<file path="src/rtl/instr_prefetch_queue_pkg.sv">
// Shared constants and the queue entry payload for the instruction prefetch queue.
package instr_prefetch_queue_pkg;

    localparam int unsigned     XLEN    = 32;
    localparam logic [XLEN-1:0] PC_STEP = XLEN'(4);

    typedef struct packed {
        logic [XLEN-1:0] pc;
        logic [XLEN-1:0] instr;
    } entry_t;

endpackage

</file>
<file path="src/rtl/instr_prefetch_queue_if.sv">
// Fetch-memory, redirect and decode-side signals of the prefetch queue.
// PREFETCH_PERF_EN adds the two performance counter outputs.
interface instr_prefetch_queue_if #(
    parameter int unsigned DEPTH = 4
);
    import instr_prefetch_queue_pkg::*;

    localparam int unsigned CW = $clog2(DEPTH) + 1;

    logic [XLEN-1:0] imem_addr;
    logic [XLEN-1:0] imem_rdata;
    logic            redirect_valid;
    logic [XLEN-1:0] redirect_pc;
    logic            out_valid;
    logic            out_ready;
    logic [XLEN-1:0] out_instr;
    logic [XLEN-1:0] out_pc;
    logic [XLEN-1:0] out_pc_plus4;
    logic [CW-1:0]   occupancy;
`ifdef PREFETCH_PERF_EN
    logic [31:0]     perf_stall_cycles;
    logic [31:0]     perf_flushes;

    modport master (
        input  imem_rdata, redirect_valid, redirect_pc, out_ready,
        output imem_addr, out_valid, out_instr, out_pc, out_pc_plus4, occupancy,
        output perf_stall_cycles, perf_flushes
    );
    modport slave (
        output imem_rdata, redirect_valid, redirect_pc, out_ready,
        input  imem_addr, out_valid, out_instr, out_pc, out_pc_plus4, occupancy,
        input  perf_stall_cycles, perf_flushes
    );
`else
    modport master (
        input  imem_rdata, redirect_valid, redirect_pc, out_ready,
        output imem_addr, out_valid, out_instr, out_pc, out_pc_plus4, occupancy
    );
    modport slave (
        output imem_rdata, redirect_valid, redirect_pc, out_ready,
        input  imem_addr, out_valid, out_instr, out_pc, out_pc_plus4, occupancy
    );
`endif

endinterface

</file>
<file path="src/rtl/instr_prefetch_queue_fifo.sv">
// DEPTH-entry {pc, instr} FIFO with push/pop/clear and a registered head.
// Reset clears pointers, count and head; the storage array is left as is.
module instr_prefetch_queue_fifo
    import instr_prefetch_queue_pkg::*;
#(
    parameter int unsigned DEPTH = 4
) (
    input  logic                     clk,
    input  logic                     rst_n,
    input  logic                     push,
    input  logic                     pop,
    input  logic                     clear,
    input  entry_t                   wdata,
    output logic [$clog2(DEPTH):0]   count,
    output logic                     head_valid,
    output entry_t                   head,
    output logic                     head_ld_c,
    output logic [XLEN-1:0]          head_pc_nxt_c
);

    localparam int unsigned PW = $clog2(DEPTH);
    localparam int unsigned CW = PW + 1;

    entry_t        mem [DEPTH];
    logic [PW-1:0] rd_ptr;
    logic [PW-1:0] wr_ptr;
    logic [PW-1:0] rd_ptr_nxt_c;
    logic [CW-1:0] remain_c;
    logic [CW-1:0] count_nxt_c;
    entry_t        head_nxt_c;

    // Next head: the entry being written bypasses the array when nothing older remains.
    always_comb begin
        remain_c     = count - CW'(pop);
        count_nxt_c  = remain_c + CW'(push);
        rd_ptr_nxt_c = rd_ptr + PW'(pop);
        head_ld_c    = 1'b0;
        head_nxt_c   = head;
        if (clear) begin
            count_nxt_c  = '0;
            rd_ptr_nxt_c = '0;
        end else if (count_nxt_c != '0) begin
            head_ld_c  = 1'b1;
            head_nxt_c = (remain_c == '0) ? wdata : mem[rd_ptr_nxt_c];
        end
    end

    assign head_pc_nxt_c = head_nxt_c.pc;

    always_ff @(posedge clk or negedge rst_n) begin
        if (!rst_n) begin
            rd_ptr     <= '0;
            wr_ptr     <= '0;
            count      <= '0;
            head_valid <= 1'b0;
            head       <= '0;
        end else begin
            rd_ptr     <= rd_ptr_nxt_c;
            wr_ptr     <= clear ? '0 : wr_ptr + PW'(push);
            count      <= count_nxt_c;
            head_valid <= (count_nxt_c != '0);
            if (head_ld_c) begin
                head <= head_nxt_c;
            end
        end
    end

    always_ff @(posedge clk) begin
        if (push) begin
            mem[wr_ptr] <= wdata;
        end
    end

endmodule

</file>
<file path="src/rtl/instr_prefetch_queue.sv">
// Fetch-side instruction prefetch queue: owns fetch PC, buffers fetched words, flushes on redirect.
// Optional PREFETCH_PERF_EN adds saturating stall and flush counters.
module instr_prefetch_queue
    import instr_prefetch_queue_pkg::*;
#(
    parameter int unsigned     DEPTH    = 4,
    parameter logic [XLEN-1:0] RESET_PC = '0
) (
    input  logic                   clk,
    input  logic                   rst,
    instr_prefetch_queue_if.master bus
);

    localparam int unsigned CW = $clog2(DEPTH) + 1;

    logic [XLEN-1:0] fetch_pc;
    logic [XLEN-1:0] pc_plus4;
    logic [CW-1:0]   count;
    logic            head_valid;
    entry_t          head;
    entry_t          wdata_c;
    logic            head_ld_c;
    logic [XLEN-1:0] head_pc_nxt_c;
    logic            deq_c;
    logic            enq_c;

    // A redirect blocks the fetch of its own cycle; a full queue fetches only alongside a dequeue.
    assign deq_c        = head_valid & bus.out_ready;
    assign enq_c        = ~bus.redirect_valid & ((count < CW'(DEPTH)) | deq_c);
    assign wdata_c.pc    = fetch_pc;
    assign wdata_c.instr = bus.imem_rdata;

    always_ff @(posedge clk or negedge rst) begin
        if (!rst) begin
            fetch_pc <= RESET_PC;
            pc_plus4 <= '0;
        end else begin
            if (bus.redirect_valid) begin
                fetch_pc <= bus.redirect_pc;
            end else if (enq_c) begin
                fetch_pc <= fetch_pc + PC_STEP;
            end
            if (head_ld_c) begin
                pc_plus4 <= head_pc_nxt_c + PC_STEP;
            end
        end
    end

    instr_prefetch_queue_fifo #(
        .DEPTH (DEPTH)
    ) u_fifo (
        .clk           (clk),
        .rst_n         (rst),
        .push          (enq_c),
        .pop           (deq_c),
        .clear         (bus.redirect_valid),
        .wdata         (wdata_c),
        .count         (count),
        .head_valid    (head_valid),
        .head          (head),
        .head_ld_c     (head_ld_c),
        .head_pc_nxt_c (head_pc_nxt_c)
    );

    assign bus.imem_addr    = fetch_pc;
    assign bus.out_valid    = head_valid;
    assign bus.out_instr    = head.instr;
    assign bus.out_pc       = head.pc;
    assign bus.out_pc_plus4 = pc_plus4;
    assign bus.occupancy    = count;

`ifdef PREFETCH_PERF_EN
    logic [31:0] stall_cnt;
    logic [31:0] flush_cnt;

    // Saturating event counters.
    always_ff @(posedge clk or negedge rst) begin
        if (!rst) begin
            stall_cnt <= '0;
            flush_cnt <= '0;
        end else begin
            if (head_valid & ~bus.out_ready & (stall_cnt != '1)) begin
                stall_cnt <= stall_cnt + 32'd1;
            end
            if (bus.redirect_valid & (count != '0) & (flush_cnt != '1)) begin
                flush_cnt <= flush_cnt + 32'd1;
            end
        end
    end

    assign bus.perf_stall_cycles = stall_cnt;
    assign bus.perf_flushes      = flush_cnt;
`endif

endmodule

</file>
<file path="src/flat_wrapper.sv">
// flat-port wrapper written by rule: the top's interface ports become plain ports
module instr_prefetch_queue_flat import instr_prefetch_queue_pkg::*;
#(
    parameter int unsigned     DEPTH    = 4,
    parameter logic [XLEN-1:0] RESET_PC = '0
)
  (clk, rst, bus_imem_rdata, bus_redirect_valid, bus_redirect_pc, bus_out_ready, bus_imem_addr, bus_out_valid, bus_out_instr, bus_out_pc, bus_out_pc_plus4, bus_occupancy);
  instr_prefetch_queue_if #(.DEPTH(DEPTH)) bus_i ();
  input  logic clk;
  input  logic rst;
  input wire logic [$bits(bus_i.imem_rdata)-1:0] bus_imem_rdata;
  input wire logic [$bits(bus_i.redirect_valid)-1:0] bus_redirect_valid;
  input wire logic [$bits(bus_i.redirect_pc)-1:0] bus_redirect_pc;
  input wire logic [$bits(bus_i.out_ready)-1:0] bus_out_ready;
  output wire logic [$bits(bus_i.imem_addr)-1:0] bus_imem_addr;
  output wire logic [$bits(bus_i.out_valid)-1:0] bus_out_valid;
  output wire logic [$bits(bus_i.out_instr)-1:0] bus_out_instr;
  output wire logic [$bits(bus_i.out_pc)-1:0] bus_out_pc;
  output wire logic [$bits(bus_i.out_pc_plus4)-1:0] bus_out_pc_plus4;
  output wire logic [$bits(bus_i.occupancy)-1:0] bus_occupancy;
  assign bus_i.imem_rdata = bus_imem_rdata;
  assign bus_i.redirect_valid = bus_redirect_valid;
  assign bus_i.redirect_pc = bus_redirect_pc;
  assign bus_i.out_ready = bus_out_ready;
  assign bus_imem_addr = bus_i.imem_addr;
  assign bus_out_valid = bus_i.out_valid;
  assign bus_out_instr = bus_i.out_instr;
  assign bus_out_pc = bus_i.out_pc;
  assign bus_out_pc_plus4 = bus_i.out_pc_plus4;
  assign bus_occupancy = bus_i.occupancy;
  instr_prefetch_queue #(.DEPTH(DEPTH), .RESET_PC(RESET_PC)) u_core (.clk(clk), .rst(rst), .bus(bus_i));
endmodule
</file>
<file path="config.mk">
export PLATFORM = asap7
export DESIGN_NAME = instr_prefetch_queue_flat
export DESIGN_NICKNAME = d
export VERILOG_FILES = /design/src/rtl/instr_prefetch_queue_pkg.sv /design/src/rtl/instr_prefetch_queue_if.sv /design/src/rtl/instr_prefetch_queue_fifo.sv /design/src/rtl/instr_prefetch_queue.sv /design/src/flat_wrapper.sv
export SDC_FILE = /design/constraint.sdc
export NUM_CORES = 1
export LEC_CHECK = 0
export ABC_AREA = 1
export BUFFER_PORTS_ARGS = -buffer_cell BUFx2_ASAP7_75t_R
export CORE_MARGIN = 1
export CORE_UTILIZATION = 65
export CORNER = TC
export CTS_CLUSTER_SIZE = 20
export DETAILED_ROUTE_END_ITERATION = 8
export HOLD_SLACK_MARGIN = 8.0
export PLACE_DENSITY = 0.95
export SLEW_MARGIN = 20
export SYNTH_ARGS = -nofsm -noshare
export SYNTH_HDL_FRONTEND = slang
export SYNTH_SLANG_ARGS = --single-unit
</file>
<file path="constraint.sdc">
# times in ps, capacitances in fF
create_clock -name clk -period 1285 [get_ports clk]
set_input_delay 64.25 -clock clk [delete_from_list [all_inputs] [get_ports clk]]
set_output_delay 64.25 -clock clk [all_outputs]
set_load 5 [all_outputs]
</file>
==> results of run 1 <==
## power by group
| group | internal (uW) | switching [uW] | total [uW] |
|---|---|---|---|
| sequential | 575 | 110 | 685 |
| clock | 128 | 125 | 253 |
| combinational | 276 | 373 | 649 |
## layer usage
metal	up-vias	part of all wire (%)	GRT usage [%]
M4	187	18	5.193
M5	2	2.3	2.126
M1	8734	-	-
M3	2131	48	30.07
M6	0	0.040	0
M7	-	0	0
M2	12620	32	36.35
## cell type report
class,instances,area [um^2],area share (%)
Inverter,290,12.87,3.605
Tap cell,164,4.782,1.339
Timing Repair Buffer,305,24.28,6.798
Clock buffer,39,8.106,2.270
Clock inverter,3,0.3208,0.08982
Multi-Input combinational cell,1708,175.4,49.13
Tie cell,134,5.861,1.641
Sequential cell,390,125.4,35.13
## cell usage in the layout, fill, tap and decap left out, drive strengths merged, types with 78 or more instances in the layout
| master | instances |
|---|---|
| NOR2 | 472 |
| AO21 | 350 |
| BUF | 344 |
| INV | 293 |
| DFFHQN | 256 |
| OAI21 | 234 |
| NAND2 | 185 |
| DFFASRHQN | 134 |
| TIEHI | 134 |
| NAND3 | 84 |
| OA21 | 78 |
## flip-flops by register name, indices dropped and copies added (netlist names)
register	count
u_core.u_fifo.wr_ptr	2
u_core.u_fifo.head_valid	1
u_core.u_fifo.head	64
u_core.bus.imem_addr	32
u_core.u_fifo.mem	256
u_core.u_fifo.rd_ptr	2
u_core.u_fifo.count	3
u_core.bus.out_pc_plus4	30
## path summary, 6_finish.rpt
check	to	slack, ps	cells past startpoint
worst max-delay path	u_core.bus.out_pc_plus4[17]	529	17
worst min-delay path	u_core.bus.imem_addr[10]	9	3
worst max register to register	u_core.bus.out_pc_plus4[17]	529	17
worst min register to register	u_core.bus.out_pc_plus4[17]	59	1
max in group asynchronous	u_core.u_fifo.head[16]	1130	4
min in group asynchronous	u_core.bus.out_pc_plus4[23]	15	3
## stage by stage
step                      instance area, um^2  setup slack, ps  cells
final                                   357.1            529.3   3033
after global routing                    357.1            513.2   3033
after CTS                               355.1            554.9   3022
after detailed placement                341.6            562.6   2910
after global placement                  341.6            576.9   2910
after floorplan                         333.5            831.1   2695
## cells by family (layout without fill, tap and decap cells)
| group | count (synthesis) | count (layout) |
|---|---|---|
| AOI/OAI and AO/OA | 796 | 796 |
| xor gates and xnor gates | 32 | 32 |
| buffers and inverters | 463 | 637 |
| DFF | 390 | 390 |
| other | 1 | 134 |
| and+or+nand+nor | 880 | 880 |
## worst register-to-register path, stage delays in order (launching register included)
cell	delay, ps
DFFASRHQNx1	91
INVx5	24
AOI21x1	16
BUFx3	67
NOR2x1	127
BUFx3	101
NAND2x1	75
INVx1	18
OAI21x1	17
NAND3x1	14
AOI21x1	21
NOR2x1	21
NAND2x1	29
NOR2x1	31
NAND2x2	25
AND2x2	26
OAI21x1	11
OAI21x1	14
## repair_timing
action | CTS | global route
hold endpoints to repair | 205 | 7
setup buffers | 0 | 0
hold buffers | 70 | 7
==> out/results.tsv, run 1 <==
stage	metric	value	unit
detailed_routing	M2 Wirelength	2.391	mm
sta	fin. max-slew vios	0	
sta	final hold slack	8.616	ps
floorplanning	Core ar.	496.2	um^2
synth	share of the synthesized area in the top cell type	22.78	%
clock_tree	Clock Path Buffers	3	
clock_tree	Clock transition at path regs	18	ps
layout	fraction of final layout cells sized beyond drive strength 1	19.24	%
detailed_routing	DRT iter0 DRCs	461	
clock_tree	TritonCTS Sinks	390	
worst_setup_path	Crit Path Class	reg2reg	
layout	fillers	2255	
synth	simple-gate share of the synthesized area	26.61	%
placed_design	GP Congestion	0.6175	
synth	Avg Cell Area, Syn	0.1279	um^2
synth	Synth area leaders	DFFHQNx1 23%, DFFASRHQNx1 16%, NOR2x1 12%, AO21x1 9.3%, OAI21x1 8.3%	
layout	Area Overhead vs Synth	8.989	%
sta	clk_skew	10.38	ps
worst_setup_path	Worst setup SP type	flip-flop	
sta	min cycle time layout	755.7	ps
worst_setup_path	Critical path origin	u_core.u_fifo.head_valid	
sta	RSZ-0062 raised after global routing	false	
detailed_routing	total iterations of the first detailed-routing run	4	
worst_setup_path	RR Startpoint	u_core.u_fifo.head_valid	
global_route	first-pass GRT wire length	11.58	mm
pwr	total power per unit cell area	4443	nW/um^2
synth	area leader, netlist	DFFHQNx1	
floorplanning	Die Ht	24.45	um
global_route	grt ovf	0	
sta	Final Hold Viols	0	
synth	compound-cell area share of the yosys netlist	25.36	%
synth	most common cell in the synthesized netlist	NOR2x1	
pwr	Leak	0.2523	uW
synth	distinct cell type count after synthesis	43	
floorplanning	initial core utilization	66.04	%
synth	FFs w/ async S/R, synth	34.36	%
clock_tree	CTS root buffer	BUFx8	
layout	final core utilization	71.97	%
synth	adder-cell share of the synthesized area	0	%
worst_setup_path	Max FO, Critical Path	50	
clock_tree	worst skew pair latency	97	ps
synth	Synth Cell Area	327.7	um^2
detailed_routing	routed vias/inst	7.807	
worst_setup_path	crit end category	flip-flop	
detailed_routing	DR vias	23680	
synth	most common flop cell mapped by yosys	DFFHQNx1	
global_route	GRT Total Usage	15.06	%
hold_path	Min-Delay Startpoint	bus_redirect_pc[10]	
pwr	Pwr Total	1587	uW
global_route	largest net degree at the start of global routing	107	
status	outcome	complete, no violations	
detailed_routing	Residual DRC	0	
floorplanning	die area	597.9	um^2
hold_path	worst min-delay path class	in2reg	
worst_setup_path	CP peak stage delay	110	ps
worst_setup_path	crit path cell chain	INVx5 > AOI21x1 > BUFx3 > NOR2x1 > BUFx3 > NAND2x1 > INVx1 > OAI21x1 > NAND3x1 > AOI21x1 > NOR2x1 > NAND2x1 > NOR2x1 > NAND2x2 > AND2x2 > OAI21x1 > OAI21x1	
clock_tree	H-Tree Depth	1	
sta	max_slew headroom	9.871	%
synth	XOR/XNOR Fraction of Synth Area	1.580	%
worst_setup_path	critical path required time	1352	ps
layout	Antenna diodes	0	
synth	synth cell count leaders	467 x NOR2x1, 350 x AO21x1, 282 x INVx1, 256 x DFFHQNx1, 234 x OAI21x1	
sta	Finish-stage setup viols	0	
floorplanning	Site Rows	82	
synth	Synthesis Warnings	1	
sta	fmax	1.323	GHz
synth	synthesized instance count	2562	
floorplanning	die width	24.45	um
synth	register bit total from synthesis	390	
sta	setup TNS	0	ps
worst_setup_path	dominant delay contributor by cell family on the critical path	simple AND/OR/NAND/NOR gates	
detailed_routing	Wirelength per Cell	2.485	um
clock_tree	CTS resizes	0	
clock_tree	number of buffers created by CTS	23	
worst_setup_path	worst path buffer plus inverter count	4	
detailed_routing	Routed Antenna Nets	0	
sta	Slew @ Worst Pin	288.4	ps
placed_design	DPL Wire Length	5.095	mm
synth	Seq/Total Area, Yosys	38.29	%
worst_setup_path	Critical Path AT	823	ps
layout	final net count	2920	
run	Max-cap violations	0	
pwr	peak supply drop	2.580	mV
floorplanning	Ports	200	
synth	largest family of logic cells by synthesized area	simple AND/OR/NAND/NOR gates	
sta	final worst path period share	58.81	%
clock_tree	CTS tree	built	
placed_design	Port Buffers	199	
global_route	vias in the first global route	21500	
detailed_routing	DR WL M4	1.383	mm
worst_setup_path	CP max stage cell	NOR2x1	
detailed_routing	WL M3	3.586	mm
detailed_routing	detailed-route wire length	7.538	mm
Power figures use the tool's default switching activity.
==> run 2, diff against run 1 <==
CORE_UTILIZATION = 61   (was 65)
PLACE_DENSITY = 0.93   (was 0.95)
clock period = 770 ps   (was 1285 ps; I/O delays follow)
==> out/results.tsv, run 2 (synthesis results as in run 1) <==
stage	metric	value	unit
placed_design	Post-DP Area	342.9	um^2
floorplanning	Die Ht	25.18	um
global_route	first-pass GRT wire length	11.91	mm
floorplanning	Core ar.	530.4	um^2
pwr	clock share of power	16.0	%
clock_tree	# hold bufs at CTS	211	
sta	fin. max-slew vios	0	
layout	Area Overhead vs Synth	12.01	%
detailed_routing	detailed-route wire length	7.677	mm
hold_path	Min-Delay Path Depth	3	
worst_setup_path	Max FO, Critical Path	61	
pwr	Seq pwr share	42.5	%
floorplanning	die width	25.18	um
clock_tree	post-CTS setup buffers	0	
pwr	Sw Pwr	1023	uW
layout	non-filler cells, final	3178	
clock_tree	CTS tree	built	
worst_setup_path	CP peak stage delay	91	ps
detailed_routing	Routed Antenna Nets	0	
detailed_routing	Residual DRC	0	
global_route	vias in the first global route	22280	
layout	commonest non-fill, non-tap cell in the layout	NOR2x1	
pwr	peak supply drop	3.346	mV
clock_tree	Clock Path Buffers	3	
floorplanning	initial core utilization	61.77	%
hold_path	Min-Delay Startpoint	bus_redirect_valid	
sta	fmax	1.611	GHz
sta	Final Hold Viols	0	
worst_setup_path	Crit Path Class	reg2reg	
sta	final hold slack	9.292	ps
pwr	switching power share of the total	38.09	%
worst_setup_path	Critical Path AT	686	ps
worst_setup_path	CP max stage cell	DFFASRHQNx1	
layout	register area	125.4	um^2
worst_setup_path	Worst setup SP type	flip-flop	
layout	highest-count cells in the layout ignoring fill and taps	467 x NOR2x1, 420 x BUFx2, 350 x AO21x1, 282 x INVx1, 256 x DFFHQNx1	
sta	max_slew headroom	21.84	%
hold_path	worst min-delay path class	in2reg	
clock_tree	TritonCTS Sinks	390	
worst_setup_path	crit path cell chain	NOR3x1 > BUFx3 > NOR2x1 > BUFx6f > NOR2x1 > OAI21x1 > INVx1 > NOR2x1 > OAI21x1 > NAND2x2 > NOR2x1 > NAND2x1 > NOR3x1 > XOR2x2 > OAI21x1	
floorplanning	Site Rows	85	
placed_design	GP Congestion	0.5894	
clock_tree	worst skew pair latency	96	ps
floorplanning	Ports	200	
sta	RSZ-0062 raised after global routing	false	
worst_setup_path	R2R depth	15	
global_route	grt ovf	0	
pwr	combinational power share	41.4	%
detailed_routing	total iterations of the first detailed-routing run	4	
placed_design	placed cells	2925	
clock_tree	CTS root buffer	BUFx8	
worst_setup_path	Reg2Reg Capture Point	u_core.bus.out_pc_plus4[25]	
sta	Slew @ Worst Pin	250.1	ps
placed_design	DPL Wire Length	5.129	mm
detailed_routing	routed vias/inst	7.674	
clock_tree	number of buffers created by CTS	23	
layout	final net count	3059	
floorplanning	die area	633.8	um^2
worst_setup_path	critical path required time	835	ps
worst_setup_path	Critical Path Most Common Cell	NOR2x1	
detailed_routing	DRT iter0 DRCs	539	
sta	setup TNS	0	ps
layout	Multi-input gate area	175.4	um^2
worst_setup_path	crit end category	flip-flop	
layout	Biggest register	u_core.u_fifo.mem	
global_route	GRT Total Usage	14.34	%
global_route	largest net degree at the start of global routing	88	
run	Max-cap violations	0	
sta	min cycle time layout	620.8	ps
sta	final worst path period share	80.62	%
status	outcome	complete, no violations	
pwr	internal cell power	1663	uW
pwr	total power per unit cell area	7321	nW/um^2
clock_tree	Clock transition at path regs	16	ps
layout	post-route cell area	367.0	um^2
layout	max FFs per register	256	
layout	fillers	2224	
layout	fraction of final layout cells sized beyond drive strength 1	22.97	%
pwr	Leak	0.2609	uW
detailed_routing	Wirelength per Cell	2.416	um
detailed_routing	DR vias	24390	
placed_design	Port Buffers	199	
sta	Finish-stage setup viols	0	
worst_setup_path	R2R Setup Slk	149	ps
sta	clk_skew	9.155	ps
hold_path	Hold Path Sink	u_core.u_fifo.head[34]	
layout	Antenna diodes	0	
clock_tree	H-Tree Depth	1	
worst_setup_path	RR Startpoint	u_core.u_fifo.head_valid	
==> run 2: cell count changes in the layout (fill, tap and decap cells not counted), moves of 2 or more <==
cell	change
BUFx2	+130
BUFx3	+6
BUFx10	+3
BUFx24	-2
BUFx4f	+2
==> run 2: per-stage QoR <==
step / utilization (%) / power [uW] / worst slack (ps)
finish: 69.19 / 2687 / 149.2
global placement: 64.64 / 2188 / 136.4
CTS: 69.19 / 2671 / 173.0
floorplan: - / 2047 / 316.1
global route: 69.19 / 2759 / 139.5
detailed placement: 64.64 / 2215 / 130.0
==> run 2: worst max-delay path by stage <==
stage | cells after the start | end | from | slack [ps]
after CTS | 15 | u_core.bus.out_pc_plus4[19] | u_core.u_fifo.head_valid | 173
after detailed placement | 13 | u_core.bus.out_pc_plus4[17] | bus_redirect_valid | 130
after floorplan | 16 | u_core.bus.out_pc_plus4[17] | u_core.u_fifo.count[2] | 316
final | 15 | u_core.bus.out_pc_plus4[25] | u_core.u_fifo.head_valid | 149
after global routing | 15 | u_core.bus.out_pc_plus4[25] | u_core.u_fifo.head_valid | 140
after global placement | 13 | u_core.bus.out_pc_plus4[17] | bus_redirect_valid | 136
==> run 2: critical path: cells and delay by family (launching register included) <==
kind	cells	cell delay [ps]
xor gates and xnor gates	1	30
AOI/OAI and AO/OA	3	69
DFF	1	91
and+or+nand+nor	8	227
buffers and inverters	3	123
==> run 2: cell type report <==
type,instances,area share [%]
well taps,170,1.351
multi-input cells,1708,47.80
repair buffers,444,9.201
clock inverters,2,0.05562
inverters,290,3.508
flip-flops and latches,390,34.18
tie cells,134,1.597
clock buffers,40,2.300
==> run 2: power groups by stage <==
stage,registers [uW],clock network (uW),logic (uW)
2_1_floorplan,1140,0,909
3_3_place_gp,1150,0,1040
3_5_place_dp,1160,0,1060
4_1_cts,1140,429,1100
5_1_grt,1150,446,1160
6_report,1140,430,1110
==> run 2: routing by layer <==
layer	GRT usage (%)	share of wire, %	vias to the layer above	wire length [um]
M1	-	-	9011	-
M2	33.91	31	12930	2410
M3	29.40	49	2240	3766
M4	4.246	17	201	1317
M5	2.332	2.4	4	181
M6	0	0.013	0	1
M7	0	0	-	0
==> run 3, diff against run 2 <==
clock period = 620 ps   (was 770 ps; I/O delays follow)
==> out/results.tsv, run 3 (synthesis results as in run 1) <==
stage	metric	value	unit
worst_setup_path	Max FO, Critical Path	87	
placed_design	Post-DP Area	343.3	um^2
sta	min cycle time layout	557.4	ps
status	outcome	complete, no violations	
floorplanning	Core ar.	530.4	um^2
run	Max-cap violations	0	
sta	Final Hold Viols	0	
worst_setup_path	Critical Path AT	629	ps
clock_tree	TritonCTS Sinks	390	
clock_tree	Clock transition at path regs	17	ps
hold_path	worst min-delay path class	in2reg	
worst_setup_path	Worst setup SP type	flip-flop	
clock_tree	H-Tree Depth	1	
detailed_routing	DRT iter0 DRCs	496	
sta	final hold slack	8.404	ps
clock_tree	post-CTS setup buffers	0	
layout	Multi-input gate area	175.4	um^2
layout	commonest non-fill, non-tap cell in the layout	NOR2x1	
placed_design	GP Congestion	0.5920	
sta	Finish-stage setup viols	0	
sta	max_slew headroom	24.93	%
layout	Antenna diodes	0	
clock_tree	number of buffers created by CTS	23	
layout	highest-count cells in the layout ignoring fill and taps	467 x NOR2x1, 455 x BUFx2, 350 x AO21x1, 282 x INVx1, 256 x DFFHQNx1	
worst_setup_path	crit end category	flip-flop	
worst_setup_path	critical path required time	691	ps
global_route	GRT Total Usage	14.61	%
global_route	vias in the first global route	22480	
layout	max FFs per register	256	
sta	fmax	1.794	GHz
clock_tree	worst skew pair latency	100	ps
global_route	first-pass GRT wire length	12.08	mm
layout	fraction of final layout cells sized beyond drive strength 1	23.93	%
layout	post-route cell area	370.7	um^2
sta	Slew @ Worst Pin	240.2	ps
global_route	largest net degree at the start of global routing	97	
detailed_routing	total iterations of the first detailed-routing run	6	
floorplanning	Site Rows	85	
floorplanning	die area	633.8	um^2
detailed_routing	Routed Antenna Nets	0	
pwr	Leak	0.2656	uW
detailed_routing	detailed-route wire length	7.833	mm
floorplanning	Die Ht	25.18	um
layout	register area	125.4	um^2
detailed_routing	DR vias	24560	
detailed_routing	Wirelength per Cell	2.436	um
placed_design	Port Buffers	199	
clock_tree	CTS tree	built	
layout	final net count	3098	
layout	fillers	2167	
detailed_routing	Residual DRC	0	
floorplanning	initial core utilization	61.77	%
sta	setup TNS	0	ps
layout	Biggest register	u_core.u_fifo.mem	
sta	fin. max-slew vios	0	
placed_design	DPL Wire Length	5.163	mm
clock_tree	Clock Path Buffers	3	
layout	Area Overhead vs Synth	13.12	%
pwr	total power per unit cell area	9032	nW/um^2
sta	clk_skew	11.03	ps
worst_setup_path	Crit Path Class	reg2reg	
pwr	peak supply drop	3.629	mV
floorplanning	Ports	200	
sta	final worst path period share	89.90	%
clock_tree	CTS root buffer	BUFx8	
floorplanning	die width	25.18	um
sta	RSZ-0062 raised after global routing	false	
detailed_routing	routed vias/inst	7.637	
global_route	grt ovf	0	
run 3: through the flow:
step	total power (uW)	std cells	utilization (%)	worst slack, ps
2_1_floorplan	2542	2695	-	166.1
3_3_place_gp	2718	2927	64.73	98.26
3_5_place_dp	2751	2927	64.73	88.71
4_1_cts	3319	3213	69.77	83.10
5_1_grt	3434	3216	69.88	55.03
6_report	3348	3216	69.88	62.62
run 3: critical path: stages (launching register included):
cell	delay, ps
DFFASRHQNx1	91
INVx5	24
NAND3x2	25
AND3x1	42
BUFx6f	63
AND2x2	47
INVx1	11
NAND2x1	14
OAI21x1	28
NAND2x1	28
NOR2x1	27
NAND2x1	29
NOR3x1	22
XOR2x2	31
OAI21x1	12
run 3: repair_timing:
action	4_1_cts	5_1_grt
endpoints found under the setup margin	0	0
hold buffers	245	2
hold endpoints to repair	251	2
run 3: worst paths after layout:
| path | slack, ps | endpoint | cells after the start | start |
|---|---|---|---|---|
| max in group asynchronous | 550 | u_core.bus.imem_addr[17] | 5 | rst |
| max | 63 | u_core.bus.out_pc_plus4[25] | 14 | u_core.u_fifo.head_valid |
| max reg2reg | 63 | u_core.bus.out_pc_plus4[25] | 14 | u_core.u_fifo.head_valid |
| min reg2reg | 60 | u_core.bus.out_pc_plus4[11] | 1 | u_core.bus.out_pc_plus4[11] |
| min in group asynchronous | 9 | u_core.u_fifo.head[27] | 5 | rst |
| min | 8 | u_core.u_fifo.rd_ptr[0] | 3 | bus_redirect_valid |
run 3: where the power goes:
part	total, uW	internal, uW	switching [uW]
logic	1390	602	786
clock network	537	273	265
registers	1420	1190	231
run 3: layer usage:
layer / global-route usage, % / wire length (um)
M2: 34.09 / 2461
M3: 30.06 / 3868
M4: 4.536 / 1291
M5: 2.420 / 210
M6: 0 / 1
M7: 0.07898 / 0
run 3: area by class of cell:
cell class | instances | share of cell area (%)
clock buffers | 39 | 2.230
clock inverters | 2 | 0.1377
inverters | 290 | 3.473
multi-input cells | 1708 | 47.33
flip-flops and latches | 390 | 33.84
well taps | 170 | 1.337
tie cells | 134 | 1.581
repair buffers | 483 | 10.06
